This design was run with a modified .lib file in place of the original IHP SG13G2 PDK's. Gate delays, capacitances and power were changed (see the excerpt below), so these are not the results of the original IHP SG13G2. The PDK's .lef, .gds and wire RC files are unchanged.

$ cat src/rtl/fa_vector_sequencer.sv
// fa_vector_sequencer
// Exhaustive self-checking stimulus controller for a 1-bit full adder.
// A start request in IDLE launches a run. The run drives all eight
// {carry-in, B, A} combinations in binary order. Each vector is held for
// HOLD_CYCLES cycles. The adder's sum/carry are compared against the golden
// full-adder function on the last hold cycle of each vector.
//
// Ports:
//   clk            rising-edge clock
//   rst            synchronous active-high reset
//   start          launch a run (only honoured in IDLE)
//   abort          cancel the run in progress (only honoured while driving)
//   sum_in         sum output of the adder under test
//   cout_in        carry output of the adder under test
//   out1/out2/out3 adder A / B / carry-in (vector bits 0/1/2), registered
//   busy           high while vectors are being driven
//   done           one-cycle pulse when a run completes normally
//   pass           last completed run saw no mismatches
//   err_cnt        saturating count of mismatching vectors
//   first_fail     index {out3,out2,out1} of the first mismatching vector
//   first_fail_vld first_fail holds a valid index
module fa_vector_sequencer #(
  parameter int HOLD_CYCLES = 2,
  parameter int ERR_W       = 4
) (
  input  logic             clk,
  input  logic             rst,
  input  logic             start,
  input  logic             abort,
  input  logic             sum_in,
  input  logic             cout_in,
  output logic             out1,
  output logic             out2,
  output logic             out3,
  output logic             busy,
  output logic             done,
  output logic             pass,
  output logic [ERR_W-1:0] err_cnt,
  output logic [2:0]       first_fail,
  output logic             first_fail_vld
);

  localparam int HW = (HOLD_CYCLES > 1) ? $clog2(HOLD_CYCLES) : 1;

  typedef enum logic [1:0] {
    S_IDLE,
    S_DRIVE,
    S_DONE
  } state_t;

  state_t           r_state;
  logic [HW-1:0]    r_hold;
  logic [2:0]       r_vec;
  logic [2:0]       r_out;
  logic             r_busy;
  logic             r_done;
  logic             r_pass;
  logic [ERR_W-1:0] r_err;
  logic [2:0]       r_firstFail;
  logic             r_firstFailVld;

  logic             w_expSum;
  logic             w_expCout;
  logic             w_mismatch;
  logic             w_lastHold;
  logic [ERR_W-1:0] w_errNext;

  // Golden model is evaluated on the registered vector the adder is
  // actually seeing, so the comparison matches what was driven.
  always_comb begin
    w_expSum   = r_out[0] ^ r_out[1] ^ r_out[2];
    w_expCout  = (r_out[0] & r_out[1]) | (r_out[0] & r_out[2]) | (r_out[1] & r_out[2]);
    w_mismatch = (sum_in != w_expSum) || (cout_in != w_expCout);
    w_lastHold = (r_hold == HW'(HOLD_CYCLES - 1));
    // Saturate rather than wrap so a large failure count never reads as small.
    w_errNext  = r_err;
    if (w_mismatch && (r_err != {ERR_W{1'b1}})) begin
      w_errNext = r_err + ERR_W'(1);
    end
  end

  // Single sequencer FSM; every output is a register updated here.
  // abort is tested before the hold/check logic so a same-edge check is dropped.
  always_ff @(posedge clk) begin
    if (rst) begin
      r_state        <= S_IDLE;
      r_hold         <= '0;
      r_vec          <= '0;
      r_out          <= '0;
      r_busy         <= 1'b0;
      r_done         <= 1'b0;
      r_pass         <= 1'b0;
      r_err          <= '0;
      r_firstFail    <= '0;
      r_firstFailVld <= 1'b0;
    end else begin
      r_done <= 1'b0;
      case (r_state)
        S_IDLE: begin
          if (start) begin
            r_state        <= S_DRIVE;
            r_vec          <= '0;
            r_hold         <= '0;
            r_out          <= '0;
            r_busy         <= 1'b1;
            r_pass         <= 1'b0;
            r_err          <= '0;
            r_firstFail    <= '0;
            r_firstFailVld <= 1'b0;
          end
        end
        S_DRIVE: begin
          if (abort) begin
            r_state <= S_IDLE;
            r_busy  <= 1'b0;
            r_pass  <= 1'b0;
            r_out   <= '0;
            r_vec   <= '0;
            r_hold  <= '0;
          end else if (w_lastHold) begin
            r_err <= w_errNext;
            if (w_mismatch && !r_firstFailVld) begin
              r_firstFail    <= r_out;
              r_firstFailVld <= 1'b1;
            end
            r_hold <= '0;
            if (r_vec == 3'd7) begin
              // pass must include the check made on this same edge.
              r_state <= S_DONE;
              r_busy  <= 1'b0;
              r_done  <= 1'b1;
              r_pass  <= (w_errNext == '0);
              r_out   <= '0;
              r_vec   <= '0;
            end else begin
              r_vec <= r_vec + 3'd1;
              r_out <= r_vec + 3'd1;
            end
          end else begin
            r_hold <= r_hold + HW'(1);
          end
        end
        S_DONE: begin
          r_state <= S_IDLE;
        end
        default: begin
          r_state <= S_IDLE;
        end
      endcase
    end
  end

  assign out1           = r_out[0];
  assign out2           = r_out[1];
  assign out3           = r_out[2];
  assign busy           = r_busy;
  assign done           = r_done;
  assign pass           = r_pass;
  assign err_cnt        = r_err;
  assign first_fail     = r_firstFail;
  assign first_fail_vld = r_firstFailVld;

endmodule

$ cat config.mk
export PLATFORM = ihp-sg13g2
export DESIGN_NAME = fa_vector_sequencer
export DESIGN_NICKNAME = d
export VERILOG_FILES = /design/src/rtl/fa_vector_sequencer.sv
export SDC_FILE = /design/constraint.sdc
export NUM_CORES = 1
export LEC_CHECK = 0
export ABC_AREA = 1
export BUFFER_PORTS_ARGS = -buffer_cell sg13g2_buf_2
export CORE_AREA = 25 25 88 91
export CTS_BUF_LIST = sg13g2_buf_8
export DETAILED_ROUTE_END_ITERATION = 16
export DIE_AREA = 0 0 113 116
export GPL_TIMING_DRIVEN = 0
export LIB_FILES = /design/modified/sg13g2_stdcell_typ_1p20V_25C.lib
export PLACE_DENSITY = 0.75
export SYNTH_ARGS = -nofsm -noshare
export SYNTH_HDL_FRONTEND = slang
export SYNTH_SLANG_ARGS = --single-unit
$ cat constraint.sdc
create_clock -name clk -period 1.03 [get_ports clk]
set_clock_uncertainty 0.05 [all_clocks]
set_input_delay 0.206 -clock clk [delete_from_list [all_inputs] [get_ports clk]]
set_output_delay 0.206 -clock clk [all_outputs]
set_load 0.03 [all_outputs]
$ cat ihp-sg13g2_excerpts/config.mk
# Some lines of ihp-sg13g2/config.mk
# A value set with ?= is a default, which the design's own settings replace.
export DONT_USE_CELLS += \
sg13g2_lgcp_1 \
sg13g2_sighold \
sg13g2_slgcp_1 \
sg13g2_dfrbp_2
export IO_PLACER_V ?= Metal2
export IO_PLACER_H ?= Metal3
export MIN_ROUTING_LAYER    ?= Metal2
export MAX_ROUTING_LAYER    ?= Metal5
$ cat ihp-sg13g2_excerpts/tech.lef
# Some lines of ihp-sg13g2/lef/sg13g2_tech.lef
LAYER Metal2
  TYPE ROUTING ;
  DIRECTION VERTICAL ;
  PITCH 0.48 ;
  WIDTH 0.20 ;
END Metal2
LAYER Metal3
  TYPE ROUTING ;
  DIRECTION HORIZONTAL ;
  PITCH 0.42 ;
  WIDTH 0.20 ;
END Metal3
LAYER Metal4
  TYPE ROUTING ;
  DIRECTION VERTICAL ;
  PITCH 0.48 ;
  WIDTH 0.20 ;
END Metal4
LAYER Metal5
  TYPE ROUTING ;
  DIRECTION HORIZONTAL ;
  PITCH 0.42 ;
  WIDTH 0.20 ;
END Metal5
# Some lines of ihp-sg13g2/lef/sg13g2_stdcell.lef
SITE CoreSite
  CLASS CORE ;
  SIZE 0.48 BY 3.78 ;
END CoreSite
$ cat ihp-sg13g2_excerpts/setRC.tcl
# Some lines of ihp-sg13g2/setRC.tcl
# kohm/um and pF/um, for estimates until the routed wires are extracted.
set_layer_rc -layer Metal2 -resistance 2.53519E-03 -capacitance 1.69121E-04
set_layer_rc -layer Metal3 -resistance 1.54329E-03 -capacitance 1.82832E-04
set_layer_rc -layer Metal4 -resistance 6.31424E-04 -capacitance 1.66454E-04
set_layer_rc -layer Metal5 -resistance 6.84051E-04 -capacitance 8.57431E-05
set_wire_rc -signal -resistance 2.07259E-03 -capacitance 1.73072E-04
set_wire_rc -clock -resistance 2.48603E-03 -capacitance 1.44812E-04
$ cat ihp-sg13g2_excerpts/modified/cells.lib
/* modified .lib: these are not the original PDK's values */
/* Excerpt of the modified library that the flow read. It holds, for a selection of cell families,
   the type with the most instances after synthesis of run 1. Some cells of the worst setup path
   after synthesis of run 1 are included. Delay tables are given for some arcs of that path, cut to
   the rows and columns near its slews and loads. The other tables are samples, cut to their first
   index points. Everything else is left out. */
/* /design/modified/sg13g2_stdcell_typ_1p20V_25C.lib (modified) */
library (sg13g2_stdcell_typ_1p20V_25C) {
  delay_model : table_lookup;
  capacitive_load_unit (1,pf);
  leakage_power_unit : "1pW";
  time_unit : "1ns";
  voltage_unit : "1V";
  nom_voltage : 1.2;
  power_lut_template (POWER_7x7ds1) {
    variable_1 : input_transition_time;
    variable_2 : total_output_net_capacitance;
  }
  lu_table_template (TIMING_DELAY_7x7ds1) {
    variable_1 : input_net_transition;
    variable_2 : total_output_net_capacitance;
  }
  power_lut_template (passive_POWER_7x1ds1) {
    variable_1 : input_transition_time;
  }
  cell (sg13g2_and2_1) {
    area : 9.072;
    cell_leakage_power : 240.818;
    pin (X) {
      direction : "output";
      function : "(A*B)";
      timing () {
        related_pin : "A";
        timing_sense : positive_unate;
        timing_type : combinational;
        cell_rise (TIMING_DELAY_7x7ds1) {
          index_1 ("0.0186, 0.0966");
          index_2 ("0.001, 0.0234, 0.039");
          values ( \
            "0.0437563, 0.0891541, 0.117998", \
            "0.0650016, 0.111042, 0.139836" \
          );
        }
      }
    }
    pin (A) {
      direction : "input";
      capacitance : 0.00246628;
    }
    pin (B) {
      direction : "input";
      capacitance : 0.00246004;
    }
  }
  cell (sg13g2_buf_4) {
    area : 14.5152;
    cell_leakage_power : 479.043;
    pin (X) {
      direction : "output";
      function : "A";
      timing () {
        related_pin : "A";
        timing_sense : positive_unate;
        timing_type : combinational;
        cell_rise (TIMING_DELAY_7x7ds1) {
          index_1 ("0.0186, 0.0966");
          index_2 ("0.001, 0.0936, 0.156");
          values ( \
            "0.0807835, 0.166978, 0.217163", \
            "0.128321, 0.215864, 0.265788" \
          );
        }
      }
    }
    pin (A) {
      direction : "input";
      capacitance : 0.00492386;
    }
  }
  cell (sg13g2_dfrbpq_1) {
    area : 48.9888;
    cell_leakage_power : 796.405;
    pin (Q) {
      direction : "output";
      function : "IQ";
      timing () {
        related_pin : "CLK";
        timing_sense : non_unate;
        timing_type : rising_edge;
        cell_rise (TIMING_DELAY_7x7ds1) {
          index_1 ("0.0186, 0.0966");
          index_2 ("0.039, 0.0648");
          values ( \
            "0.259575, 0.330007", \
            "0.297071, 0.367153" \
          );
        }
      }
    }
    pin (CLK) {
      direction : "input";
      capacitance : 0.00282507;
      internal_power () {
        rise_power (passive_POWER_7x1ds1) {
          index_1 ("0.0186, 0.0966");
          values ( \
            "0.00806416, 0.00778216" \
          );
        }
      }
    }
    pin (D) {
      direction : "input";
      capacitance : 0.00144801;
    }
    pin (RESET_B) {
      direction : "input";
      capacitance : 0.00518839;
    }
    ff (IQ,IQN) {
      clear : "RESET_B'";
      clocked_on : "CLK";
      next_state : "D";
    }
  }
  cell (sg13g2_inv_1) {
    area : 5.4432;
    cell_leakage_power : 127.896;
    pin (Y) {
      direction : "output";
      function : "!(A)";
      timing () {
        related_pin : "A";
        timing_sense : negative_unate;
        timing_type : combinational;
        cell_rise (TIMING_DELAY_7x7ds1) {
          index_1 ("0.0186, 0.0966, 0.174");
          index_2 ("0.001, 0.0234");
          values ( \
            "0.0141896, 0.0585789", \
            "0.027485, 0.0878915", \
            "0.0341269, 0.111111" \
          );
        }
      }
      internal_power () {
        related_pin : "A";
        rise_power (POWER_7x7ds1) {
          index_1 ("0.0186, 0.0966");
          index_2 ("0.001, 0.0234");
          values ( \
            "0.000789552, 0.00101532", \
            "0.000789318, 0.000889642" \
          );
        }
      }
    }
    pin (A) {
      direction : "input";
      capacitance : 0.00332624;
    }
  }
  cell (sg13g2_inv_2) {
    area : 7.2576;
    pin (Y) {
      direction : "output";
      function : "!(A)";
      timing () {
        related_pin : "A";
        timing_sense : negative_unate;
        timing_type : combinational;
        cell_fall (TIMING_DELAY_7x7ds1) {
          index_1 ("0.0186, 0.0966, 0.174");
          index_2 ("0.001, 0.0468");
          values ( \
            "0.0119389, 0.0494502", \
            "0.0236105, 0.0809018", \
            "0.0296439, 0.104321" \
          );
        }
      }
    }
    pin (A) {
      direction : "input";
      capacitance : 0.00658286;
    }
  }
  cell (sg13g2_nand2_1) {
    area : 7.2576;
    cell_leakage_power : 155.179;
    pin (Y) {
      direction : "output";
      function : "!(A*B)";
      timing () {
        related_pin : "A";
        timing_sense : negative_unate;
        timing_type : combinational;
        cell_rise (TIMING_DELAY_7x7ds1) {
          index_1 ("0.0186, 0.0966");
          index_2 ("0.001, 0.0234");
          values ( \
            "0.0145395, 0.0555906", \
            "0.0279716, 0.0828883" \
          );
        }
      }
      internal_power () {
        related_pin : "B";
        rise_power (POWER_7x7ds1) {
          index_1 ("0.0186, 0.0966");
          index_2 ("0.001, 0.0234");
          values ( \
            "0.00145779, 0.00156805", \
            "0.00134379, 0.00146632" \
          );
        }
      }
    }
    pin (A) {
      direction : "input";
      capacitance : 0.00328996;
    }
    pin (B) {
      direction : "input";
      capacitance : 0.00339506;
    }
  }
  cell (sg13g2_nand2b_2) {
    area : 14.5152;
    pin (Y) {
      direction : "output";
      function : "!(!A_N*B)";
      timing () {
        related_pin : "B";
        timing_sense : negative_unate;
        timing_type : combinational;
        cell_rise (TIMING_DELAY_7x7ds1) {
          index_1 ("0.0186, 0.0966, 0.174");
          index_2 ("0.001, 0.0468");
          values ( \
            "0.0129558, 0.0553661", \
            "0.0247464, 0.0827085", \
            "0.0304815, 0.104194" \
          );
        }
      }
    }
    pin (A_N) {
      direction : "input";
      capacitance : 0.00250764;
    }
    pin (B) {
      direction : "input";
      capacitance : 0.00640185;
    }
  }
  cell (sg13g2_nand3_1) {
    area : 9.072;
    pin (Y) {
      direction : "output";
      function : "!(A*B*C)";
      timing () {
        related_pin : "A";
        timing_sense : negative_unate;
        timing_type : combinational;
        cell_fall (TIMING_DELAY_7x7ds1) {
          index_1 ("0.0186, 0.0966");
          index_2 ("0.001, 0.0234");
          values ( \
            "0.0281149, 0.115356", \
            "0.0444292, 0.138932" \
          );
        }
      }
    }
    pin (A) {
      direction : "input";
      capacitance : 0.00328294;
    }
    pin (B) {
      direction : "input";
      capacitance : 0.00343082;
    }
    pin (C) {
      direction : "input";
      capacitance : 0.00339625;
    }
  }
  cell (sg13g2_o21ai_1) {
    area : 9.072;
    cell_leakage_power : 315.334;
    pin (Y) {
      direction : "output";
      function : "!((A1+A2)*B1)";
      timing () {
        related_pin : "A2";
        timing_sense : negative_unate;
        timing_type : combinational;
        cell_rise (TIMING_DELAY_7x7ds1) {
          index_1 ("0.0186, 0.0966");
          index_2 ("0.001, 0.0234");
          values ( \
            "0.0438629, 0.162273", \
            "0.065923, 0.188994" \
          );
        }
      }
    }
    pin (A1) {
      direction : "input";
      capacitance : 0.00475389;
    }
    pin (A2) {
      direction : "input";
      capacitance : 0.00471025;
    }
    pin (B1) {
      direction : "input";
      capacitance : 0.00452558;
    }
  }
  cell (sg13g2_tiehi) {
    area : 7.2576;
    cell_leakage_power : 131.229;
    pin (L_HI) {
      direction : "output";
      function : "1";
    }
  }
}
The following results are with the modified .lib, not the original.
The excerpt's cells in the synthesized netlist of run 1
Cells by type
  nand2_1: number 48, area of all instances 348.4 um2
  inv_1: number 37, area of all instances 201.4 um2
  dfrbpq_1: number 17, area of all instances 832.8 um2
  nand3_1: number 16, area of all instances 145.2 um2
  o21ai_1: number 10, area of all instances 90.7 um2
  inv_2: number 4, area of all instances 29.0 um2
  buf_4: number 1, area of all instances 14.5 um2
  nand2b_2: number 1, area of all instances 14.5 um2
  and2_1: number 1, area of all instances 9.1 um2
  tiehi: number 1, area of all instances 7.3 um2
  types not in the excerpt (4): number 18, area of all instances 196.0 um2
  total: number 154, area of all instances 1888.8 um2

Cell delays on the worst setup path before layout of run 1
Ideal clock, no wire load.
Launch
  path kind: register to register
  launch clock arrival: 0.0000 ns
Arcs
  dfrbpq_1: pins CLK->Q, edges rise->rise, input slew 0.0000 ns, fanout 7, load 0.0587 pF, arc delay 0.3044 ns
  nand2_2: pins A->Y, edges rise->fall, input slew 0.2396 ns, fanout 3, load 0.0171 pF, arc delay 0.0796 ns
  nand2_2: pins A->Y, edges fall->rise, input slew 0.0620 ns, fanout 2, load 0.0067 pF, arc delay 0.0260 ns
  nand3_1: pins A->Y, edges rise->fall, input slew 0.0206 ns, fanout 1, load 0.0062 pF, arc delay 0.0490 ns
  nand2_2: pins B->Y, edges fall->rise, input slew 0.0485 ns, fanout 2, load 0.0100 pF, arc delay 0.0308 ns
  nand2_2: pins A->Y, edges rise->fall, input slew 0.0250 ns, fanout 5, load 0.0193 pF, arc delay 0.0450 ns
  nand2b_2: pins B->Y, edges fall->rise, input slew 0.0441 ns, fanout 1, load 0.0067 pF, arc delay 0.0227 ns
  inv_2: pins A->Y, edges rise->fall, input slew 0.0234 ns, fanout 2, load 0.0107 pF, arc delay 0.0209 ns
  o21ai_1: pins A2->Y, edges fall->rise, input slew 0.0160 ns, fanout 4, load 0.0134 pF, arc delay 0.1083 ns
  nand2_1: pins A->Y, edges rise->fall, input slew 0.1251 ns, fanout 1, load 0.0032 pF, arc delay 0.0447 ns
  nand2_1: pins A->Y, edges fall->rise, input slew 0.0322 ns, fanout 1, load 0.0033 pF, arc delay 0.0214 ns
  nand2_1: pins A->Y, edges rise->fall, input slew 0.0196 ns, fanout 1, load 0.0033 pF, arc delay 0.0256 ns
  inv_1: pins A->Y, edges fall->rise, input slew 0.0228 ns, fanout 1, load 0.0014 pF, arc delay 0.0158 ns
At the end point
  arrival time: 0.7942 ns
  required time: 0.8697 ns
  slack: 0.0755 ns

The following results are with the modified .lib, not the original.
==> reports/qor.yml, run 1 <==
timing:
  clock.fmax_mhz: 1070
  rsz0062_at_grt: "no"
  finalSetupTns_ns: 0
  finalHoldViolCount: 0
  setup_violations: 0
  timing.final.crit_share: 0.908
  fin_hold_ws_ns: 0.201
  finalCriticalPeriod_ns: 0.935
  slew_headroom: 0.917
  worst_pin_slew_ns: 0.209
  finalMaxSlewViolations: 0
  drv_fanout: 0
setup_path:
  critPathTopFamily: "simple AND/OR/NAND/NOR gates"
  crit_slowest_cell: "dfrbpq_2"
  cpMostUsedCell: "nand2_2"
  cp-end-kind: "flop"
  cp.buffers_inverters: 2
  crit_required_ns: 1.04
  criticalPathCategory: "flop to flop"
  slowest_delay_ns: 0.22
  cp.depth: 12
  r2r_cells: 12
  crit_path_start_kind: "flop"
  crit_fanout: 7
  critPathArrivalTime_ns: 0.95
  crit_chain: "nand2_2 > nand2_2 > nand3_1 > nand2_2 > nand2_2 > nand2b_2 > inv_2 > o21ai_1 > nand2_1 > nand2_1 > nand2_1 > inv_1"
power_and_ir_drop:
  p_comb_frac: 0.288
  peakVddDrop_mv: 12.5
  power_frac_seq: 0.429
  p_leak_uw: 0.237
  p_per_area_nw_per_um2: 797
  p_sw_frac: 0.365
  intPower_uw: 1190
  p_sw_uw: 683
  p_total_uw: 1870
  pwr-share-clk: 0.283
global_route:
  grt_pass1_wl_um: 5550
  overflow: 0
  grt_use_total: 0.0396
  grt_max_degree: 9
  antenna_found_initial: 0
  grt_pass1_vias: 938
synth:
  synth-simple-area-share: 0.378
  synth_comb_area_leader: "simple AND/OR/NAND/NOR gates"
  avgSynthCellArea_um2: 12.3
  synth-compound-area-share: 0.0480
  yosysSeqAreaShare: 0.441
  ys_ff_latch: 17
  synth_xor_area_frac: 0
  synth.cell_area_um2: 1890
  synth_cell_types: 14
  ys_warn_count: 1
  synthMuxAreaShare: 0
  synthCells: 154
min_path:
  hold_depth: 4
  hp-class: "input pin to flop"
placed_design:
  dp.final_hpwl_um: 2800
  gp_congestion: 0.491
  port_buffers: 19
layout:
  drive_gt1_frac: 0.214
  num-nets-final: 206
  diodes: 0
  syn2layout_area_growth_pct: 24.2
floorplan:
  die_y_um: 116
  nWellTaps: 0
  initial_core_util: 0.471
  die_w_um: 113
  rows: 17
  die-area_um2: 13100
  io_pins: 20
  core_area_um2: 4010
clock_network:
  htreeDepth: 2
  cts_tree: "built"
  path_clk_slew_ns: 0.03
  cts_buffers: 5
  clockBufferDepth: 2
  root_buffer: "buf_8"
  clk_latency_ns: 0.17
  cts.sinks: 17
job:
  max-cap-violations: 0
outcome:
  status: "finished clean"
routing:
  wl_per_cell_um: 16.7
  ant_nets: 0
  routed_wl_um: 3360
  vias: 966
  viasPerCell: 4.81
  drc: 0
  drtIter0Drc: 74
  drt-pass1-iter-count: 4
tightest hold or removal path: stages:
cell     delay (ns)
buf_2          0.06
inv_1          0.06
nand4_1        0.04
inv_1          0.03
kinds of logic after synthesis:
kind of cell,Yosys count
simple gates,84
buf+inv,42
flops,17
compound gates,10
other cells,1
state kept, by name, indices dropped and copies added (netlist names):
register,cells
err_cnt,4
first_fail,3
r_out,3
r_state,2
busy,1
done,1
first_fail_vld,1
pass,1
r_hold,1
layout make-up:
cell class,instances,area [um2]
Sequential cell,17,838
Buffer,1,14.5
Fill cell,241,1660
Clock buffer,5,118
Inverter,41,230
Multi-Input combinational cell,94,804
Clock inverter,3,16.3
Tie cell,17,123
Timing Repair Buffer,23,201
through the flow:
stage / area, um2 / utilization / setup slack (ns) / std cells
after floorplan: 2000 / - / 0.0755 / 170
after global placement: 2180 / 0.543 / 0.0679 / 189
after detailed placement: 2180 / 0.545 / 0.0407 / 190
after CTS: 2320 / 0.578 / 0.0362 / 198
after global routing: 2350 / 0.585 / 0.00819 / 201
final: 2350 / 0.585 / 0.0946 / 201
cell usage after synthesis:
library cell | n | area (um2)
nand2_1 | 48 | 348
inv_1 | 37 | 201
dfrbpq_1 | 17 | 833
nand3_1 | 16 | 145
nand2_2 | 10 | 109
o21ai_1 | 10 | 90.7
inv_2 | 4 | 29.0
nand4_1 | 4 | 43.5
nand2b_1 | 2 | 18.1
nand3b_1 | 2 | 25.4
and2_1 | 1 | 9.07
buf_4 | 1 | 14.5
nand2b_2 | 1 | 14.5
tiehi | 1 | 7.26
path summary, 6_finish.rpt:
path / startpoint / end / slack (ns)
worst max register to register: r_out[0] / first_fail[0] / 0.09
worst min-delay path: rst / r_state[1] / 0.20
worst min register to register: pass / pass / 0.21
worst max-delay path: r_out[0] / first_fail[0] / 0.09
power groups by stage:
stage / clock network [uW] / registers, uW / logic [uW]
6_report: 529 / 802 / 540
3_3_place_gp: 0 / 806 / 508
2_1_floorplan: 0 / 843 / 349
4_1_cts: 542 / 803 / 529
3_5_place_dp: 0 / 812 / 526
5_1_grt: 575 / 814 / 623
routing by layer:
metal	track usage	routed length [um]	part of all wire	vias to the layer above
Metal2	0.101	1840	0.55	393
Metal5	0	0	0	-
Metal4	0.00105	71	0.021	0
Metal1	-	-	-	550
Metal3	0.0608	1440	0.43	23
placed cells by master, fill, tap and decap left out:
master	instances
nand2_1	48
inv_1	40
buf_2	19
tiehi	17
nand3_1	16
dfrbpq_1	14
nand2_2	10
o21ai_1	10
buf_8	5
inv_2	4
nand4_1	4
buf_1	4
dfrbpq_2	3
nand3b_1	2
nand2b_1	2
nand2b_2	1
buf_4	1
and2_1	1
repair_timing:
action                                  in CTS  in global routing
setup buffers                                0                  3
hold buffers                                 0                  0
resized for setup                            0                  3
endpoints found under the setup margin       0                  4
Power figures use the tool's default switching activity.
==> run 2, diff against run 1 <==
--- a/config.mk
+++ b/config.mk
@@ -7,12 +7,13 @@
 export LEC_CHECK = 0
 export ABC_AREA = 1
-export BUFFER_PORTS_ARGS = -buffer_cell sg13g2_buf_2
 export CORE_AREA = 25 25 88 91
 export CTS_BUF_LIST = sg13g2_buf_8
+export CTS_CLUSTER_DIAMETER = 40
 export DETAILED_ROUTE_END_ITERATION = 16
 export DIE_AREA = 0 0 113 116
+export DONT_BUFFER_PORTS = 1
 export GPL_TIMING_DRIVEN = 0
 export LIB_FILES = /design/modified/sg13g2_stdcell_typ_1p20V_25C.lib
-export PLACE_DENSITY = 0.75
+export PLACE_DENSITY = 0.69
 export SYNTH_ARGS = -nofsm -noshare
 export SYNTH_HDL_FRONTEND = slang
==> constraint.sdc (replaced) <==
create_clock -name clk -period 1.03 [get_ports clk]
set_clock_uncertainty 0.05 [all_clocks]
set_input_delay 0.309 -clock clk [delete_from_list [all_inputs] [get_ports clk]]
set_output_delay 0.309 -clock clk [all_outputs]
set_load 0.03 [all_outputs]
The following results are with the modified .lib, not the original.
==> reports/qor.yml, run 2 (synthesis gave the netlist of run 1 again) <==
floorplan:
  die-area_um2: 13100  # unchanged
  die_w_um: 113  # unchanged
  rows: 17  # unchanged
  core_area_um2: 4010  # unchanged
  initial_core_util: 0.471  # unchanged
  io_pins: 20  # unchanged
  die_y_um: 116  # unchanged
  nWellTaps: 0  # unchanged
setup_path:
  slowest_delay_ns: 0.27  # +0.05 ns
  r2r_end: "first_fail[1]"
  crit_required_ns: 1.04  # about the same
  r2r_slack_ns: 0.03  # -0.07 ns
  crit_fanout: 7  # unchanged
  crit_path_start_kind: "flop"
  critPathTopFamily: "simple AND/OR/NAND/NOR gates"
  cp.buffers_inverters: 2  # unchanged
  r2r_start: "r_out[0]"
  crit_slowest_cell: "dfrbpq_2"
  cp-end-kind: "flop"
  critPathArrivalTime_ns: 1.02  # +0.07 ns
  cpMostUsedCell: "nand2_2"
  criticalPathCategory: "flop to flop"
  r2r_cells: 12  # unchanged
  crit_chain: "nand2_2 > nand2_2 > nand3_1 > nand2_2 > nand2_2 > nand2b_2 > inv_2 > o21ai_1 > nand2_1 > nand2_2 > nand2_2 > inv_2"
clock_network:
  clk_latency_ns: 0.17  # about the same
  cts_tree: "built"
  hold_buffers: 0  # unchanged
  htreeDepth: 2  # unchanged
  clockBufferDepth: 2  # unchanged
  cts.sinks: 17  # unchanged
  path_clk_slew_ns: 0.03  # about the same
  root_buffer: "buf_8"
  cts_buffers: 5  # unchanged
global_route:
  grt_use_total: 0.0387  # -0.000861
  grt_max_degree: 9  # unchanged
  grt_pass1_vias: 898  # -4.3%
  antenna_found_initial: 0  # unchanged
  overflow: 0  # unchanged
  grt_pass1_wl_um: 5440  # -2.1%
timing:
  finalMaxSlewViolations: 0  # unchanged
  finalCriticalPeriod_ns: 1.00  # +0.0673 ns
  slew_headroom: 0.901  # -0.0151
  setup_violations: 0  # unchanged
  worst_pin_slew_ns: 0.247  # +0.0380 ns
  timing.final.crit_share: 0.974  # +0.0653
  drv_fanout: 0  # unchanged
  rsz0062_at_grt: "yes"
  finalSetupTns_ns: 0  # unchanged
  clock.fmax_mhz: 997  # -6.7%
  finalHoldViolCount: 0  # unchanged
min_path:
  hold_start: "rst"
  hold_end: "r_state[1]"
  hold_depth: 3  # -1
  hp-class: "input pin to flop"
routing:
  drtIter0Drc: 67  # -9.5%
  vias: 932  # -3.5%
  viasPerCell: 5.12  # +6.6%
  drc: 0  # unchanged
  routed_wl_um: 3330  # -0.95%
  drt-pass1-iter-count: 4  # unchanged
  ant_nets: 0  # unchanged
  wl_per_cell_um: 18.3  # +9.4%
placed_design:
  port_buffers: 0  # -19
  dp.final_hpwl_um: 2740  # -2.3%
  gp_congestion: 0.484  # -1.3%
  dp_cells: 171  # -10%
layout:
  num-nets-final: 187  # -9.2%
  diodes: 0  # unchanged
  layout_common_cells: "nand2_1 (45), inv_1 (39), tiehi (17)"
  drive_gt1_frac: 0.154  # -0.0601
  largest_reg_flops: 4  # unchanged
  stdcell_count: 182  # -9.5%
  mostFrequentLayoutCell: "nand2_1"
  syn2layout_area_growth_pct: 15.9
outcome:
  status: "finished clean"
power_and_ir_drop:
  peakVddDrop_mv: 16.5  # +32%
  p_per_area_nw_per_um2: 833  # +4.5%
  p_leak_uw: 0.259  # +9.5%
job:
  max-cap-violations: 0  # unchanged
[run 2: cell count changes in the layout (fill, tap and decap cells not counted), sizes merged]
| cell | delta |
|---|---|
| buf | -19 |
[run 2: power by group]
group | total (uW) | switching [uW] | internal [uW]
combinational | 445 | 347 | 98.6
sequential | 860 | 115 | 746
clock | 519 | 208 | 311
[run 2: cell type report]
class / instances / area, um2
Fill cell: 248 / 1820
Sequential cell: 17 / 838
Multi-Input combinational cell: 94 / 815
Inverter: 41 / 236
Tie cell: 17 / 123
Clock buffer: 5 / 118
Timing Repair Buffer: 4 / 29.0
Clock inverter: 3 / 16.3
Buffer: 1 / 14.5
[run 2: timing repair]
| item | in CTS | in global routing |
|---|---|---|
| setup buffers | 0 | 3 |
| endpoints found under the setup margin | 5 | 4 |
| pin swaps | 0 | 4 |
| resized for setup | 3 | 5 |
[run 2: how the worst max path moves through the flow]
stage                   from        endpoint  slack (ns)  depth (start not counted)
floorplan           r_out[0]   first_fail[0]        0.08                         12
global placement    r_out[0]  first_fail_vld       -0.05                         12
detailed placement  r_out[0]   first_fail[1]       -0.07                         12
CTS                 r_out[0]   first_fail[1]        0.03                         12
global route        r_out[0]   first_fail[1]       -0.05                         12
finish              r_out[0]   first_fail[1]        0.03                         12
[run 2: tightest hold or removal path, cell delays in order]
cell and delay [ns]:
inv_1 0.06, nand4_1 0.04, inv_1 0.02
[run 2: through the flow]
step	hold slack, ns	utilization	power, uW	area [um2]	setup WS, ns
after floorplan	0.239	-	1190	2000	0.0755
after global placement	0.250	0.500	1280	2000	-0.0522
after detailed placement	0.256	0.502	1300	2010	-0.0682
after CTS	0.238	0.537	1840	2150	0.0304
after global routing	0.253	0.546	1960	2190	-0.0465
final	0.242	0.546	1820	2190	0.0273
[run 2: layer usage]
metal,global-route usage,part of all wire,wire length (um)
Metal2,0.0928,0.53,1760
Metal5,0,0,0
Metal3,0.0647,0.44,1470
Metal4,0,0.028,94
==> run 3, diff against run 2 <==
- clock period: 1.03 -> 1.2 ns (I/O delays scaled with it)
The following results are with the modified .lib, not the original.
==> reports/qor.yml, run 3 (synthesis gave the netlist of run 1 again) <==
timing:
  slew_headroom: 0.888  # -0.0132
  rsz0062_at_grt: "no"
  finalSetupTns_ns: 0  # unchanged
  timing.final.crit_share: 0.904  # -0.0694
  drv_fanout: 0  # unchanged
  finalMaxSlewViolations: 0  # unchanged
  worst_pin_slew_ns: 0.280  # +0.0330 ns
  setup_violations: 0  # unchanged
  finalHoldViolCount: 0  # unchanged
  clock.fmax_mhz: 922  # -7.6%
  finalCriticalPeriod_ns: 1.08  # +0.0822 ns
clock_network:
  cts_buffers: 5  # unchanged
  hold_buffers: 0  # unchanged
  root_buffer: "buf_8"
  clockBufferDepth: 2  # unchanged
  cts_resized: 0  # -3
  cts.sinks: 17  # unchanged
  htreeDepth: 2  # unchanged
  clk_latency_ns: 0.17  # about the same
  cts_setup_buffers: 0  # unchanged
  path_clk_slew_ns: 0.03  # about the same
  cts_tree: "built"
setup_path:
  criticalPathCategory: "flop to flop"
  critPathTopFamily: "simple AND/OR/NAND/NOR gates"
  crit_required_ns: 1.21  # +0.17 ns
  cpMostUsedCell: "nand2_2"
  crit_fanout: 7  # unchanged
  r2r_slack_ns: 0.12  # +0.09 ns
  critPathCapture: "first_fail[0]"
  r2r_end: "first_fail[0]"
  cp.depth: 12  # unchanged
  crit_path_start_kind: "flop"
  critPathArrivalTime_ns: 1.10  # +0.08 ns
  cp.buffers_inverters: 2  # unchanged
  worstSetupStartpoint: "r_out[0]"
  r2r_start: "r_out[0]"
  crit_chain: "nand2_2 > nand2_2 > nand3_1 > nand2_2 > nand2_2 > nand2b_2 > inv_2 > o21ai_1 > nand2_1 > nand2_1 > nand2_1 > inv_1"
  cp-end-kind: "flop"
  slowest_delay_ns: 0.35  # +0.08 ns
  crit_slowest_cell: "dfrbpq_1"
  r2r_cells: 12  # unchanged
power_and_ir_drop:
  intPower_uw: 986  # -15%
  pwr-share-clk: 0.287  # +0.003
  p_sw_uw: 570  # -15%
  p_leak_uw: 0.264  # +1.8%
  p_sw_frac: 0.366  # -0.000412
  p_comb_frac: 0.241  # -0.003
  p_total_uw: 1560  # -15%
  p_per_area_nw_per_um2: 725  # -13%
  power_frac_seq: 0.472  # about the same
  peakVddDrop_mv: 13.3  # -19%
global_route:
  grt_pass1_vias: 896  # -0.22%
  grt_pass1_wl_um: 5440  # +0.13%
  grt_max_degree: 9  # unchanged
  antenna_found_initial: 0  # unchanged
  overflow: 0  # unchanged
  grt_use_total: 0.0388  # +0.0000783
layout:
  syn2layout_area_growth_pct: 13.6
  stdcell_count: 179  # -1.6%
  layout_common_cells: "nand2_1 (48), inv_1 (40), dfrbpq_1 (17), tiehi (17), nand3_1 (16)"
  final_util: 0.535  # -0.0109
  drive_gt1_frac: 0.117  # -0.0365
  mostFrequentLayoutCell: "nand2_1"
  num-nets-final: 184  # -1.6%
  fin_area_um2: 2150  # -2.0%
  diodes: 0  # unchanged
  largest_reg_flops: 4  # unchanged
min_path:
  hp-class: "flop to flop"
  hold_depth: 4  # +1
floorplan:
  initial_core_util: 0.471  # unchanged
  io_pins: 20  # unchanged
  die_w_um: 113  # unchanged
  die_y_um: 116  # unchanged
  nWellTaps: 0  # unchanged
  rows: 17  # unchanged
  die-area_um2: 13100  # unchanged
  core_area_um2: 4010  # unchanged
routing:
  drtIter0Drc: 47  # -30%
  drc: 0  # unchanged
  drt-pass1-iter-count: 4  # unchanged
  routed_wl_um: 3290  # -1.2%
  wl_per_cell_um: 18.4  # +0.45%
  viasPerCell: 5.06  # -1.2%
  vias: 906  # -2.8%
  ant_nets: 0  # unchanged
placed_design:
  dp_cells: 171  # unchanged
  dp.final_hpwl_um: 2740  # unchanged
  port_buffers: 0  # unchanged
  postPlaceCellArea_um2: 2010  # unchanged
  gp_congestion: 0.484  # unchanged
outcome:
  status: "finished clean"
job:
  max-cap-violations: 0  # unchanged
==> run 3: cell count changes in the layout (fill, tap and decap cells not counted), sizes merged <==
cell,change
buf,-3
==> run 3: layer usage <==
metal / global-route usage / up-vias / wire, um
Metal1: - / 512 / -
Metal2: 0.0935 / 382 / 1730
Metal3: 0.0644 / 12 / 1480
Metal4: 0 / 0 / 81
Metal5: 0 / - / 0
==> run 3: final cells by class <==
type	count	area, um2
inverter	41	230
fill	252	1860
timing repair buffer	1	7.26
multi-input combinational	94	804
sequential	17	833
tie	17	123
buffer	1	14.5
clock inverter	3	16.3
clock buffer	5	118
==> run 3: worst register-to-register path: cells and delay by family, from the launching register on <==
kind | cells | stage delay [ns]
buffers and inverters | 2 | 0.04
AND/OR/NAND/NOR | 9 | 0.39
flip-flops | 1 | 0.35
AO/OA/AOI/OAI | 1 | 0.14
==> run 3: how the worst min path moves through the flow <==
stage,slack (ns),start,to
5_1_grt,0.28,r_hold,r_hold
4_1_cts,0.27,r_hold,r_hold
6_report,0.26,r_hold,r_hold
3_3_place_gp,0.25,r_hold,r_hold
2_1_floorplan,0.24,r_hold,r_hold
3_5_place_dp,0.26,r_hold,r_hold
==> run 3: power groups by stage <==
stage / sequential, uW / combinational, uW / clock [uW]
after floorplan: 723 / 300 / 0
after global placement: 744 / 359 / 0
after detailed placement: 746 / 372 / 0
after CTS: 739 / 377 / 459
after global routing: 748 / 442 / 486
final: 734 / 375 / 447
==> run 3: through the flow <==
step	setup WS [ns]	hold WS, ns
after detailed placement	0.102	0.256
after floorplan	0.226	0.239
after CTS	0.0946	0.267
after global placement	0.118	0.250
final	0.115	0.264
after global routing	0.00297	0.282
